===== src/rtl/ldm_stm_sequencer_pkg.sv =====
// ldm_stm_sequencer_pkg
// Shared definitions for the LDM/STM block-transfer sequencer.
//   state_e    : sequencer FSM states (also exported on the debug port)
//   WORD_BYTES : address step between consecutive transferred registers
//   REG_PC     : register number of the program counter
package ldm_stm_sequencer_pkg;

  typedef enum logic [1:0] {
    ST_IDLE   = 2'd0,
    ST_SETUP  = 2'd1,
    ST_XFER   = 2'd2,
    ST_FINISH = 2'd3
  } state_e;

  localparam int unsigned WORD_BYTES = 4;
  localparam logic [3:0]  REG_PC     = 4'd15;

endpackage


===== src/rtl/ldm_stm_sequencer_if.sv =====
// ldm_stm_sequencer_if
// Register-file and memory-port signals owned by the sequencer during a
// block transfer.
//   Register file: rf_read_num -> rf_read_data (combinational read),
//                  rf_write_en / rf_write_num / rf_write_data (write strobe).
//   Memory: valid/ready-style handshake. mem_req is the request (valid) and
//           mem_ack the completion (ready); a transfer completes in the
//           cycle where both are high. While mem_req is high and mem_ack low,
//           mem_we, mem_addr, mem_wdata and rf_read_num stay stable.
//           mem_rdata is meaningful only in the mem_ack cycle of a load.
//   master : the sequencer; slave : the register file / memory side.
interface ldm_stm_sequencer_if;
  logic [3:0]  rf_read_num;
  logic [31:0] rf_read_data;
  logic        rf_write_en;
  logic [3:0]  rf_write_num;
  logic [31:0] rf_write_data;
  logic        mem_req;
  logic        mem_we;
  logic [31:0] mem_addr;
  logic [31:0] mem_wdata;
  logic [31:0] mem_rdata;
  logic        mem_ack;

  modport master (
    output rf_read_num, rf_write_en, rf_write_num, rf_write_data,
    output mem_req, mem_we, mem_addr, mem_wdata,
    input  rf_read_data, mem_rdata, mem_ack
  );

  modport slave (
    input  rf_read_num, rf_write_en, rf_write_num, rf_write_data,
    input  mem_req, mem_we, mem_addr, mem_wdata,
    output rf_read_data, mem_rdata, mem_ack
  );
endinterface


===== src/rtl/ldm_stm_sequencer_lsb_find16.sv =====
// lsb_find16
// Combinational lowest-set-bit finder over a 16-bit vector.
//   vec_i : input vector
//   idx_o : index of the lowest set bit (0 when vec_i is zero)
//   any_o : 1 when any bit of vec_i is set
module lsb_find16 (
  input  logic [15:0] vec_i,
  output logic [3:0]  idx_o,
  output logic        any_o
);

  // Scan from the top down so the lowest set bit is the last to win.
  always_comb begin
    idx_o = 4'd0;
    for (int i = 15; i >= 0; i--) begin
      if (vec_i[i]) idx_o = 4'(i);
    end
  end

  assign any_o = |vec_i;

endmodule


===== src/rtl/ldm_stm_sequencer.sv =====
// ldm_stm_sequencer
// Walks an LDM/STM register list one register per memory transfer, lowest
// register at the lowest address, then optionally writes the final address
// back to the base register.
// Ports:
//   clock, reset     : rising-edge clock, asynchronous active-high reset
//   start            : begin a transfer (sampled only when idle)
//   reg_list, base, base_reg, load, up, pre, wback : transfer descriptor
//   busy, done       : busy in every non-idle state, done pulses in FINISH
//   dbg_state        : current FSM state
//   bus              : register-file and memory port (master side)
module ldm_stm_sequencer
  import ldm_stm_sequencer_pkg::*;
(
  input  logic                  clock,
  input  logic                  reset,
  input  logic                  start,
  input  logic [15:0]           reg_list,
  input  logic [31:0]           base,
  input  logic [3:0]            base_reg,
  input  logic                  load,
  input  logic                  up,
  input  logic                  pre,
  input  logic                  wback,
  output logic                  busy,
  output logic                  done,
  output state_e                dbg_state,
  ldm_stm_sequencer_if.master   bus
);

  state_e      state_q, state_d;
  logic [15:0] list_q;
  logic [15:0] pending_q, pending_d;
  logic [31:0] base_q;
  logic [3:0]  base_reg_q;
  logic        load_q, up_q, pre_q, wback_q;
  logic [31:0] addr_q, addr_d;
  logic [31:0] final_q, final_d;

  logic        capture;
  logic [3:0]  cur_reg;
  logic        cur_any;
  logic [4:0]  cnt;
  logic [31:0] span;
  logic        base_loaded;

  lsb_find16 u_lsb (
    .vec_i (pending_q),
    .idx_o (cur_reg),
    .any_o (cur_any)
  );

  assign capture     = (state_q == ST_IDLE) && start;
  assign busy        = (state_q != ST_IDLE);
  assign dbg_state   = state_q;
  // A loaded base register keeps its loaded value instead of the writeback.
  assign base_loaded = load_q && list_q[base_reg_q];

  always_ff @(posedge clock or posedge reset) begin
    if (reset) begin
      state_q    <= ST_IDLE;
      list_q     <= '0;
      pending_q  <= '0;
      base_q     <= '0;
      base_reg_q <= '0;
      load_q     <= 1'b0;
      up_q       <= 1'b0;
      pre_q      <= 1'b0;
      wback_q    <= 1'b0;
      addr_q     <= '0;
      final_q    <= '0;
    end else begin
      state_q   <= state_d;
      pending_q <= pending_d;
      addr_q    <= addr_d;
      final_q   <= final_d;
      if (capture) begin
        list_q     <= reg_list;
        base_q     <= base & ~32'h3;
        base_reg_q <= base_reg;
        load_q     <= load;
        up_q       <= up;
        pre_q      <= pre;
        wback_q    <= wback;
      end
    end
  end

  // Popcount and block span, only consumed in SETUP.
  always_comb begin
    cnt = '0;
    for (int i = 0; i < 16; i++) begin
      cnt = cnt + {4'd0, list_q[i]};
    end
    span = 32'(cnt) * WORD_BYTES;
  end

  always_comb begin
    state_d           = state_q;
    pending_d         = pending_q;
    addr_d            = addr_q;
    final_d           = final_q;
    done              = 1'b0;
    bus.mem_req       = 1'b0;
    bus.mem_we        = 1'b0;
    bus.mem_addr      = '0;
    bus.mem_wdata     = '0;
    bus.rf_read_num   = '0;
    bus.rf_write_en   = 1'b0;
    bus.rf_write_num  = '0;
    bus.rf_write_data = '0;

    unique case (state_q)
      ST_IDLE: begin
        if (start) begin
          pending_d = reg_list;
          state_d   = ST_SETUP;
        end
      end

      ST_SETUP: begin
        // Lowest register always sits at the lowest address, so decrementing
        // modes start at the bottom of the block and walk upwards.
        if (up_q) addr_d = pre_q ? base_q + 32'(WORD_BYTES) : base_q;
        else      addr_d = pre_q ? base_q - span : base_q - span + 32'(WORD_BYTES);
        final_d = up_q ? base_q + span : base_q - span;
        state_d = (cnt == 5'd0) ? ST_FINISH : ST_XFER;
      end

      ST_XFER: begin
        bus.mem_req     = cur_any;
        bus.mem_we      = !load_q;
        bus.mem_addr    = addr_q;
        bus.rf_read_num = cur_reg;
        bus.mem_wdata   = bus.rf_read_data;
        if (bus.mem_ack) begin
          if (load_q) begin
            bus.rf_write_en   = 1'b1;
            bus.rf_write_num  = cur_reg;
            bus.rf_write_data = bus.mem_rdata;
          end
          pending_d = pending_q & ~(16'd1 << cur_reg);
          addr_d    = addr_q + 32'(WORD_BYTES);
          if (pending_d == 16'd0) state_d = ST_FINISH;
        end
      end

      ST_FINISH: begin
        done = 1'b1;
        if (wback_q && (list_q != 16'd0) && !base_loaded) begin
          bus.rf_write_en   = 1'b1;
          bus.rf_write_num  = base_reg_q;
          bus.rf_write_data = final_q;
        end
        state_d = ST_IDLE;
      end

      default: state_d = ST_IDLE;
    endcase
  end

endmodule


===== src/flat_wrapper.sv =====
// flat-port wrapper written by rule: the top's interface ports become plain ports
module ldm_stm_sequencer_flat import ldm_stm_sequencer_pkg::*;
  (clock, reset, start, reg_list, base, base_reg, load, up, pre, wback, busy, done, dbg_state, bus_rf_read_num, bus_rf_write_en, bus_rf_write_num, bus_rf_write_data, bus_mem_req, bus_mem_we, bus_mem_addr, bus_mem_wdata, bus_rf_read_data, bus_mem_rdata, bus_mem_ack);
  ldm_stm_sequencer_if bus_i ();
  input  logic clock;
  input  logic reset;
  input  logic start;
  input  logic [15:0] reg_list;
  input  logic [31:0] base;
  input  logic [3:0] base_reg;
  input  logic load;
  input  logic up;
  input  logic pre;
  input  logic wback;
  output logic busy;
  output logic done;
  output state_e dbg_state;
  output wire logic [$bits(bus_i.rf_read_num)-1:0] bus_rf_read_num;
  output wire logic [$bits(bus_i.rf_write_en)-1:0] bus_rf_write_en;
  output wire logic [$bits(bus_i.rf_write_num)-1:0] bus_rf_write_num;
  output wire logic [$bits(bus_i.rf_write_data)-1:0] bus_rf_write_data;
  output wire logic [$bits(bus_i.mem_req)-1:0] bus_mem_req;
  output wire logic [$bits(bus_i.mem_we)-1:0] bus_mem_we;
  output wire logic [$bits(bus_i.mem_addr)-1:0] bus_mem_addr;
  output wire logic [$bits(bus_i.mem_wdata)-1:0] bus_mem_wdata;
  input wire logic [$bits(bus_i.rf_read_data)-1:0] bus_rf_read_data;
  input wire logic [$bits(bus_i.mem_rdata)-1:0] bus_mem_rdata;
  input wire logic [$bits(bus_i.mem_ack)-1:0] bus_mem_ack;
  assign bus_rf_read_num = bus_i.rf_read_num;
  assign bus_rf_write_en = bus_i.rf_write_en;
  assign bus_rf_write_num = bus_i.rf_write_num;
  assign bus_rf_write_data = bus_i.rf_write_data;
  assign bus_mem_req = bus_i.mem_req;
  assign bus_mem_we = bus_i.mem_we;
  assign bus_mem_addr = bus_i.mem_addr;
  assign bus_mem_wdata = bus_i.mem_wdata;
  assign bus_i.rf_read_data = bus_rf_read_data;
  assign bus_i.mem_rdata = bus_mem_rdata;
  assign bus_i.mem_ack = bus_mem_ack;
  ldm_stm_sequencer u_core (.clock(clock), .reset(reset), .start(start), .reg_list(reg_list), .base(base), .base_reg(base_reg), .load(load), .up(up), .pre(pre), .wback(wback), .busy(busy), .done(done), .dbg_state(dbg_state), .bus(bus_i));
endmodule

===== config.mk =====
export PLATFORM = asap7
export DESIGN_NAME = ldm_stm_sequencer_flat
export DESIGN_NICKNAME = d
export VERILOG_FILES = /design/src/rtl/ldm_stm_sequencer_pkg.sv /design/src/rtl/ldm_stm_sequencer_if.sv /design/src/rtl/ldm_stm_sequencer_lsb_find16.sv /design/src/rtl/ldm_stm_sequencer.sv /design/src/flat_wrapper.sv
export SDC_FILE = /design/constraint.sdc
export NUM_CORES = 1
export LEC_CHECK = 0
export BUFFER_PORTS_ARGS = -buffer_cell BUFx4_ASAP7_75t_R
export CAP_MARGIN = 20
export CELL_PAD_IN_SITES_DETAIL_PLACEMENT = 0
export CELL_PAD_IN_SITES_GLOBAL_PLACEMENT = 2
export CORE_MARGIN = 0.75
export CORE_UTILIZATION = 37
export CORNER = WC
export CTS_CLUSTER_DIAMETER = 30
export DETAILED_ROUTE_END_ITERATION = 8
export GPL_TIMING_DRIVEN = 0
export PLACE_DENSITY = 0.93
export SETUP_SLACK_MARGIN = 20.0
export SYNTH_ARGS = -nofsm -noshare
export SYNTH_HDL_FRONTEND = slang
export SYNTH_HIERARCHICAL = 1
export SYNTH_MINIMUM_KEEP_SIZE = 0
export SYNTH_SLANG_ARGS = --single-unit

===== constraint.sdc =====
# times in ps, capacitances in fF
create_clock -name clock -period 2150 [get_ports clock]
set_input_delay 107.5 -clock clock [delete_from_list [all_inputs] [get_ports clock]]
set_output_delay 107.5 -clock clock [all_outputs]
set_load 1 [all_outputs]

=== After elaboration in Yosys (flattened, before gate mapping) ===
Index checks and enable logic that the tools add are counted.

* Register bits: 136
* Bits of input ports: 124
* Output and inout port bits: 111
* Word-level logic and storage cells: 108

* $add $sub $neg: 20
* Magnitude comparators: 1
* Eq/ne operators: 6
* Shifts and indexed selects: 1
* Muxes and demuxes: 50
* Bitwise logic cells: 2
* Reduce and logical (&&, ||, !) cells: 17

{| class="wikitable"
|+ Operators by type and width
! kind !! count
|-
| $mux 32 || 10
|-
| $pmux 32 s2 || 2
|-
| $add 32x3->32 const B || 3
|-
| $mux 4 || 20
|-
| $add 5x1->5 || 14
|-
| $add 32x7->32 || 1
|-
| $mux 16 || 2
|-
| $pmux 16 s2 || 1
|-
| $sub 32x7->32 || 1
|-
| $and 16x16->16 || 1
|-
| $logic_not 16->1 || 1
|-
| $not 16->16 || 1
|-
| $reduce_bool 16->1 || 1
|-
| $reduce_or 16->1 || 1
|-
| $shl 1x4->16 const A || 1
|-
| $mux 1 || 8
|-
| $pmux 2 s4 || 1
|-
| $pmux 4 s2 || 1
|-
| $mux 2 || 3
|-
| $reduce_and 3->1 || 2
|-
| $reduce_bool 2->1 || 3
|-
| $logic_not 5->1 || 1
|-
| $lt 4x5->1 const B || 1
|-
| $bmux 1 s4 || 1
|-
| other kinds (10) || 16
|}

=== Depth between registers and ports, before layout ===
Gate-level depths: netlist (run 1).

* Word-level depth: 23
* Gate-level depth with buffers: 26
* Mapped depth without buffers: 25

=== By module ===
The synthesis (run 1) kept the hierarchy.

{| class="wikitable"
|+ Modules (own cells, without submodules)
! module !! times used !! cells an instance !! area each (sq um) !! seq. area each (sq um)
|-
| ldm_stm_sequencer || 1 || 1,330 || 166.387 || 50.039
|-
| lsb_find16 || 1 || 36 || 3.047 || 0.000
|}

=== Worst setup path before layout (run 1) ===
Ideal clock, no wire load.

* Path kind: reg-to-reg
* Start: reg u_core.list_q[5]
* End: reg u_core.addr_q[28]
* Library setup time: 14.4 ps
* Data arrival time: 1,563.5 ps
* Data required time: 2,135.6 ps
* Slack: 572.0 ps
* Cell stages (with the launch flop): 25
* Path buffers: 0
* Clock period less this slack: 1,578.0 ps
* Cells stage by stage: DFFASRHQNx1 FAx1 INVx1 FAx1 INVx1 FAx1 INVx1 FAx1 AND2x2 FAx1 INVx1 FAx1 INVx1 FAx1 FAx1 MAJx2 AND2x2 NAND2x1 AO32x1 AND5x1 AND4x1 AND4x1 XOR2x2 OA21x2 OR5x1

* Longest elaborated chain between the ends: 16

{| class="wikitable"
|+ RTL lines
! what !! line !! source
|-
| start, declared || ldm_stm_sequencer.sv:32 || <nowiki>logic [15:0] list_q;</nowiki>
|-
| start signal, assigned || ldm_stm_sequencer.sv:78 || <nowiki>list_q <= reg_list;</nowiki>
|-
| $add 5x1->5 (*) (11 in a row) || ldm_stm_sequencer.sv:93 || <nowiki>cnt = cnt + {4'd0, list_q[i]};</nowiki>
|-
| $sub 32x7->32 (*) || ldm_stm_sequencer.sv:125 || <nowiki>else addr_d = pre_q ? base_q - span : base_q - span + 32'(WORD_BYTES);</nowiki>
|-
| $add 32x3->32 || ldm_stm_sequencer.sv:125 ||
|-
| $mux 32 (*) || ldm_stm_sequencer.sv:125 ||
|-
| $mux 32 (*) || ldm_stm_sequencer.sv:124 || <nowiki>if (up_q) addr_d = pre_q ? base_q + 32'(WORD_BYTES) : base_q;</nowiki>
|-
| $pmux 32 s2 (*) || ldm_stm_sequencer.sv:113 || <nowiki>unique case (state_q)</nowiki>
|-
| end signal, assigned || ldm_stm_sequencer.sv:75 || <nowiki>addr_q <= addr_d;</nowiki>
|-
| end, declared || ldm_stm_sequencer.sv:37 || <nowiki>logic [31:0] addr_q, addr_d;</nowiki>
|}

Every way passes the cells marked *; elsewhere a longest branch is shown, timed or not.
A chain may end at the register's enable or synchronous reset.

=== Worst setup path in the final report (run 1) ===
* Start: reg u_core.list_q[1]
* End: reg u_core.addr_q[31]

* Longest elaborated chain between the ends: 20

{| class="wikitable"
|+ RTL lines
! what !! line
|-
| $add 1x1->2 (*) || ldm_stm_sequencer.sv:93
|-
| $add 5x1->5 (*) (14 in a row) || ldm_stm_sequencer.sv:93
|-
| $sub 32x7->32 (*) || ldm_stm_sequencer.sv:125
|-
| $add 32x3->32 || ldm_stm_sequencer.sv:125
|-
| $mux 32 (*) || ldm_stm_sequencer.sv:125
|-
| $mux 32 (*) || ldm_stm_sequencer.sv:124
|-
| $pmux 32 s2 (*) || ldm_stm_sequencer.sv:113
|}

Marked as above.

==> qor.csv, run 1 <==
stage;metric;value;unit
floorplanning;Die Ht;22.9;µm
timing;max_slew headroom;34.0;%
clock_tree;Root Driver;BUFx8;
placed_design;Placer Congestion;0.597;
timing;Final Hold Vio Count;0;
critical_path;startpoint type of the worst setup path;register;
timing;setup_tns;0;ps
routing;vias per cell;7.72;
timing;final slew viol count;0;
timing;Final Critical Period;1752;ps
placed_design;DP Wirelength;4140;µm
cells_and_area;layout net count;1890;
clock_tree;clk sink count;132;
job;MaxCap Viol Count;0;
cells_and_area;ant diodes;0;
critical_path;Reg2Reg Capture Point;u_core/addr_q[31];
placed_design;dpl cell area;205;µm²
timing;Final Skew;13.2;ps
routing;Vias;14800;
floorplanning;I/O pins;235;
floorplanning;# rows;79;
clock_tree;CTS tree;done;
clock_tree;post_cts resized;0;
routing;DRT iter0 DRCs;357;
floorplanning;Initial Util;37.1;%
status;outcome;completed;
cells_and_area;post-route cell area;211;µm²
clock_tree;Worst-Skew Late Latency;119;ps
floorplanning;chip width;22.9;µm
critical_path;Worst Reg-to-Reg Cells;24;
clock_tree;clock-pin slew on the worst setup and hold paths;18;ps
timing;Worst Hold Margin;13.4;ps
critical_path;CP max FO;7;
placed_design;Post-Place Cells;1890;
logic_synthesis;Synth Instances;1366;
global_routing;pin count of the biggest net entering global routing;40;
clock_tree;htree depth;4;
global_routing;global-route wire length before repair;7510;µm
floorplanning;Core Area;456;µm²
routing;WL per Instance;2.66;µm
logic_synthesis;Seq cells post-synth;132;
global_routing;vias in the first global route;12900;
global_routing;overall routing resource usage;11.5;%
timing;Least-Margin Pin Slew;211;ps
logic_synthesis;Top FF cell, synth;DFFASRHQNx1;
cells_and_area;final std cells w/o fill;1919;
logic_synthesis;Seq/Total Area, Yosys;29.5;%
logic_synthesis;Post-synth ARST share;100;%
global_routing;grt total ovfl;0;
worst_hold_path;Hold WC Path Type;in2async;
cells_and_area;commonest non-fill, non-tap cell in the layout;BUFx4;
logic_synthesis;yosys warns;34;
placed_design;port bufs;230;
critical_path;CP arrival;1853;ps
critical_path;Crit Path Class;reg2reg;
cells_and_area;share of cells above drive strength 1;39.6;%
critical_path;Worst EP required;2251;ps
critical_path;CP Launch Point;u_core/list_q[1];
routing;DRT antenna net count;0;
logic_synthesis;Cell variety after synth;44;
routing;Pre-Repair DR Iteration Count;4;
critical_path;worst flop-to-flop path startpoint;u_core/list_q[1];
timing;Final Cycle Share;81.5;%
routing;total wire length;5100;µm
floorplanning;Die ar.;524;µm²
cells_and_area;synthesis-to-finish area growth;24.8;%
clock_tree;Post-CTS Hold Buffers;0;
critical_path;CP Capture Point;u_core/addr_q[31];
critical_path;CP Capture Type;register;
clock_tree;clk buf depth;2;
timing;Setup violations, final;0;
logic_synthesis;syn_area_per_cell;0.124;µm²
timing;fmax;571;MHz
cells_and_area;commonest cells after routing, fill and taps aside;BUFx4, AO21x1, DFFASRHQNx1, TIEHIx1, OA21x2;
logic_synthesis;Mapped Area;169;µm²
routing;Residual DRC;0;
cells_and_area;Fill cells;2430;
critical_path;r2r setup slk;398;ps
clock_tree;Setup Fix Bufs, Post-CTS;0;
timing;RSZ-0062 raised after global routing;no;
clock_tree;TritonCTS buffer count;17;
-- how the worst min path moves through the flow --
stage,startpoint,endpoint,slack [ps],cells after the start
5_1_grt,reset,u_core/list_q[1],7,2
2_1_floorplan,u_core/final_q[4],u_core/final_q[4],84,1
3_3_place_gp,u_core/final_q[4],u_core/final_q[4],87,1
3_5_place_dp,u_core/final_q[24],u_core/final_q[24],88,1
4_1_cts,reset,u_core/base_reg_q[1],8,2
6_report,reset,u_core/base_reg_q[1],13,2
-- cells in the mapped netlist (3+ instances only) --
cell type	n	area [µm²]
AO21x1	149	13.0
DFFASRHQNx1	132	50.0
OA21x2	114	11.6
INVx1	111	4.86
BUFx2	105	7.65
AND3x1	100	8.75
NAND2x1	98	8.57
NOR2x1	85	7.44
OR3x1	74	6.47
XNOR2x2	69	11.1
AOI21x1	41	4.78
OA211x2	39	4.55
AND2x2	32	2.80
AND4x1	29	2.96
XOR2x2	27	4.33
OAI21x1	25	2.92
OR4x1	20	2.04
OR2x2	18	1.57
FAx1	15	3.06
AND5x1	13	1.52
OR5x1	10	1.17
AO221x1	8	1.17
OR4x2	7	0.816
AO32x1	6	0.700
MAJx2	6	0.787
AO22x1	3	0.394
NOR3x1	3	0.481
OA33x2	3	0.437
OR2x4	3	0.350
-- registers in the layout, summed over array words and instances (netlist names), 2 cells and up --
| register | count |
|---|---|
| u_core/list_q | 16 |
| u_core/base_reg_q | 4 |
| u_core/dbg_state | 2 |
| u_core/final_q | 30 |
| u_core/addr_q | 30 |
| u_core/pending_q | 16 |
| u_core/base_q | 30 |
-- worst max-delay path, cell delays in order, from the launching register on --
cell and delay (ps):
DFFASRHQNx1 92, INVx1 32, FAx1 132, FAx1 138, INVx1 33, FAx1 78, INVx1 29, FAx1 91
AND2x2 52, FAx1 43, INVx1 35, FAx1 144, INVx1 54, FAx1 78, FAx1 91, MAJx2 79
AND2x2 61, AND4x1 60, XNOR2x2 52, AND4x1 72, AND3x1 72, AND5x1 72, XOR2x2 45, OA211x2 52
OR3x1 44
-- layout make-up --
cell class	instances	area, µm²	area share, %
repair buffers	234	24.8	11.7
inverters	112	4.96	2.34
multi-input cells	1014	107	50.4
clock inverters	2	0.160	0.0759
tie cells	134	5.86	2.77
flip-flops and latches	132	50.0	23.7
well taps	158	4.61	2.18
plain buffers	106	7.77	3.68
clock buffers	27	6.66	3.15
-- routing by layer --
metal	wire length, µm	GRT usage, %	vias to the layer above
M7	0	0	-
M6	0	0	0
M5	105	2.36	0
M4	533	3.26	154
M3	2450	22.6	1092
M2	2010	28.0	8204
M1	-	-	5359
-- per-stage QoR --
step / setup slack (ps) / util [%]
2_1_floorplan: 572 / -
5_1_grt: 332 / 46.4
6_report: 398 / 46.4
3_3_place_gp: 423 / 44.6
4_1_cts: 409 / 46.4
3_5_place_dp: 421 / 44.9
-- kinds of logic (layout without fill, tap and decap cells) --
logic type                 Yosys count  count (layout)  synth area share (%)
other                                2             134                0.0516
buffers and inverters              218             481                  7.49
xor gates and xnor gates            96              96                  9.09
AOI/OAI and AO/OA                  400             400                  24.6
and+or+nand+nor                    497             497                  26.9
adders and majority gates           21              21                  2.27
DFF                                132             132                  29.5
Power of run 1 is left out: the tool's default activity adds up to more than one toggle a clock period on the data nets, which glitch-free logic cannot reach.
==> inputs of run 2 (changes only) <==
CORE_UTILIZATION = 33   (was 37)
PLACE_DENSITY = 0.89   (was 0.93)
clock period = 1410 ps   (was 2150 ps; I/O delays follow)
==> qor.csv, run 2 (same netlist as run 1, synthesis figures left out) <==
stage;metric;value;unit
timing;Worst Hold Margin;23.5;ps
clock_tree;Worst-Skew Late Latency;116;ps
clock_tree;Root Driver;BUFx8;
status;failing checks;setup timing;
cells_and_area;commonest cells after routing, fill and taps aside;BUFx4, BUFx2, AO21x1;
global_routing;pin count of the biggest net entering global routing;39;
clock_tree;TritonCTS buffer count;17;
clock_tree;clock-pin slew on the worst setup and hold paths;18;ps
critical_path;Crit path max-delay family;adder cells;
routing;total wire length;5250;µm
clock_tree;CTS tree;done;
critical_path;CP cell instances;INVx2 -> FAx1 -> FAx1 -> INVx1 -> FAx1 -> INVx1 -> FAx1 -> AND2x2 -> FAx1 -> INVx1 -> FAx1 -> INVx1 -> FAx1 -> FAx1 -> MAJx2 -> AND3x4 -> XNOR2x2 -> OA211x2 -> AND4x2 -> AND4x2 -> AND4x1 -> XOR2x2 -> OA21x2 -> OR5x1;
timing;Final Critical Period;1454;ps
timing;setup_tns;-318;ps
clock_tree;clk buf depth;2;
timing;Final Cycle Share;103;%
clock_tree;clk sink count;132;
cells_and_area;ant diodes;0;
critical_path;buffer and inverter count on the worst path;5;
placed_design;DP Wirelength;4230;µm
critical_path;CP max FO;6;
routing;M4 WL;524;µm
routing;DRT antenna net count;0;
cells_and_area;Final Util;43.8;%
routing;Residual DRC;0;
cells_and_area;share of cells above drive strength 1;44.3;%
critical_path;Worst EP required;1511;ps
critical_path;slowest stage delay, CP;106;ps
job;MaxCap Viol Count;0;
critical_path;Crit Path Class;reg2reg;
critical_path;Slowest-stage cell, CP;FAx1;
placed_design;port bufs;230;
cells_and_area;layout net count;1988;
timing;max_slew headroom;48.0;%
placed_design;Post-Place Cells;1898;
global_routing;overall routing resource usage;10.7;%
timing;Setup violations, final;18;
critical_path;startpoint type of the worst setup path;register;
floorplanning;Initial Util;33.4;%
critical_path;CP Capture Type;register;
global_routing;grt total ovfl;0;
timing;Least-Margin Pin Slew;167;ps
timing;fmax;688;MHz
routing;M2 Wirelength;2090;µm
critical_path;CP arrival;1555;ps
routing;DRT iter0 DRCs;417;
clock_tree;htree depth;4;
routing;Pre-Repair DR Iteration Count;4;
floorplanning;chip width;24.2;µm
cells_and_area;Fill cells;2620;
floorplanning;Die ar.;584;µm²
timing;Final Hold Vio Count;0;
cells_and_area;Largest regs;u_core/addr_q x30, u_core/base_q x30, u_core/final_q x30;
timing;Final Skew;8.63;ps
floorplanning;I/O pins;235;
floorplanning;Core Area;507;µm²
cells_and_area;commonest non-fill, non-tap cell in the layout;BUFx4;
cells_and_area;sequential cell area;50.0;µm²
global_routing;vias in the first global route;13400;
routing;vias per cell;7.48;
cells_and_area;final std cells w/o fill;2028;
routing;Vias;15200;
routing;M3 Wirelength;2470;µm
cells_and_area;synthesis-to-finish area growth;31.0;%
cells_and_area;area taken by multi-input logic gates;109;µm²
floorplanning;# rows;83;
timing;final slew viol count;0;
placed_design;Placer Congestion;0.602;
routing;WL per Instance;2.59;µm
timing;RSZ-0062 raised after global routing;yes;
worst_hold_path;Hold WC Path Type;in2reg;
floorplanning;Die Ht;24.2;µm
timing;fin worst setup slack;-43.8;ps
global_routing;global-route wire length before repair;7740;µm
status;outcome;finished, violations left;
critical_path;cell mode on critical path;FAx1;
## run 2: cell types whose count changed in the layout (fill, tap and decap cells not counted), moves of 6 or more
cell,change
BUFx2,+75
BUFx3,+15
AND3x1,-7
BUFx6f,+7
AND3x4,+6
## run 2: final timing paths
kind	start	endpoint	slack [ps]	cells after the start
max reg2reg	u_core/list_q[13]	u_core/addr_q[28]	-44	24
max in group asynchronous	reset	u_core/final_q[10]	1205	6
min reg2reg	u_core/final_q[21]	u_core/final_q[21]	87	1
max	u_core/list_q[13]	u_core/addr_q[28]	-44	24
min in group asynchronous	reset	u_core/list_q[11]	38	4
min	base_reg[2]	u_core/base_reg_q[2]	23	3
## run 2: cell type report
| type | count | area share, % |
|---|---|---|
| Sequential cell | 132 | 22.5 |
| Buffer | 104 | 3.45 |
| Tie cell | 134 | 2.64 |
| Multi-Input combinational cell | 1014 | 49.0 |
| Inverter | 112 | 2.27 |
| Clock inverter | 5 | 0.190 |
| Clock buffer | 27 | 3.05 |
| Tap cell | 166 | 2.18 |
| Timing Repair Buffer | 334 | 14.7 |
## run 2: worst min-delay path: cells and delay by family
family,cells,cell delay (ps)
compound gates,1,26
buf+inv,1,34
simple gates,1,30
## run 2: timing repair
| item | CTS | global route |
|---|---|---|
| setup endpoints to repair | 80 | 76 |
| gates cloned | 0 | 0 |
| endpoints found under the hold margin | 49 | 14 |
| setup buffers | 58 | 2 |
| gates resized for setup | 43 | 6 |
| hold buffers | 28 | 14 |
| pin swaps | 61 | 28 |
## run 2: layer usage
metal	part of all wire, %	global-route usage, %
M2	40	25.9
M3	47	21.0
M4	10	2.67
M5	3.1	2.69
M6	0	0
M7	0	0
## run 2: per-stage QoR
stage | cell area [µm²] | setup WS, ps
2_1_floorplan | 176 | -116
3_3_place_gp | 204 | -255
3_5_place_dp | 205 | -262
4_1_cts | 221 | -75.2
5_1_grt | 222 | -98.5
6_report | 222 | -43.8
Power of run 2 is left out for the same reason.
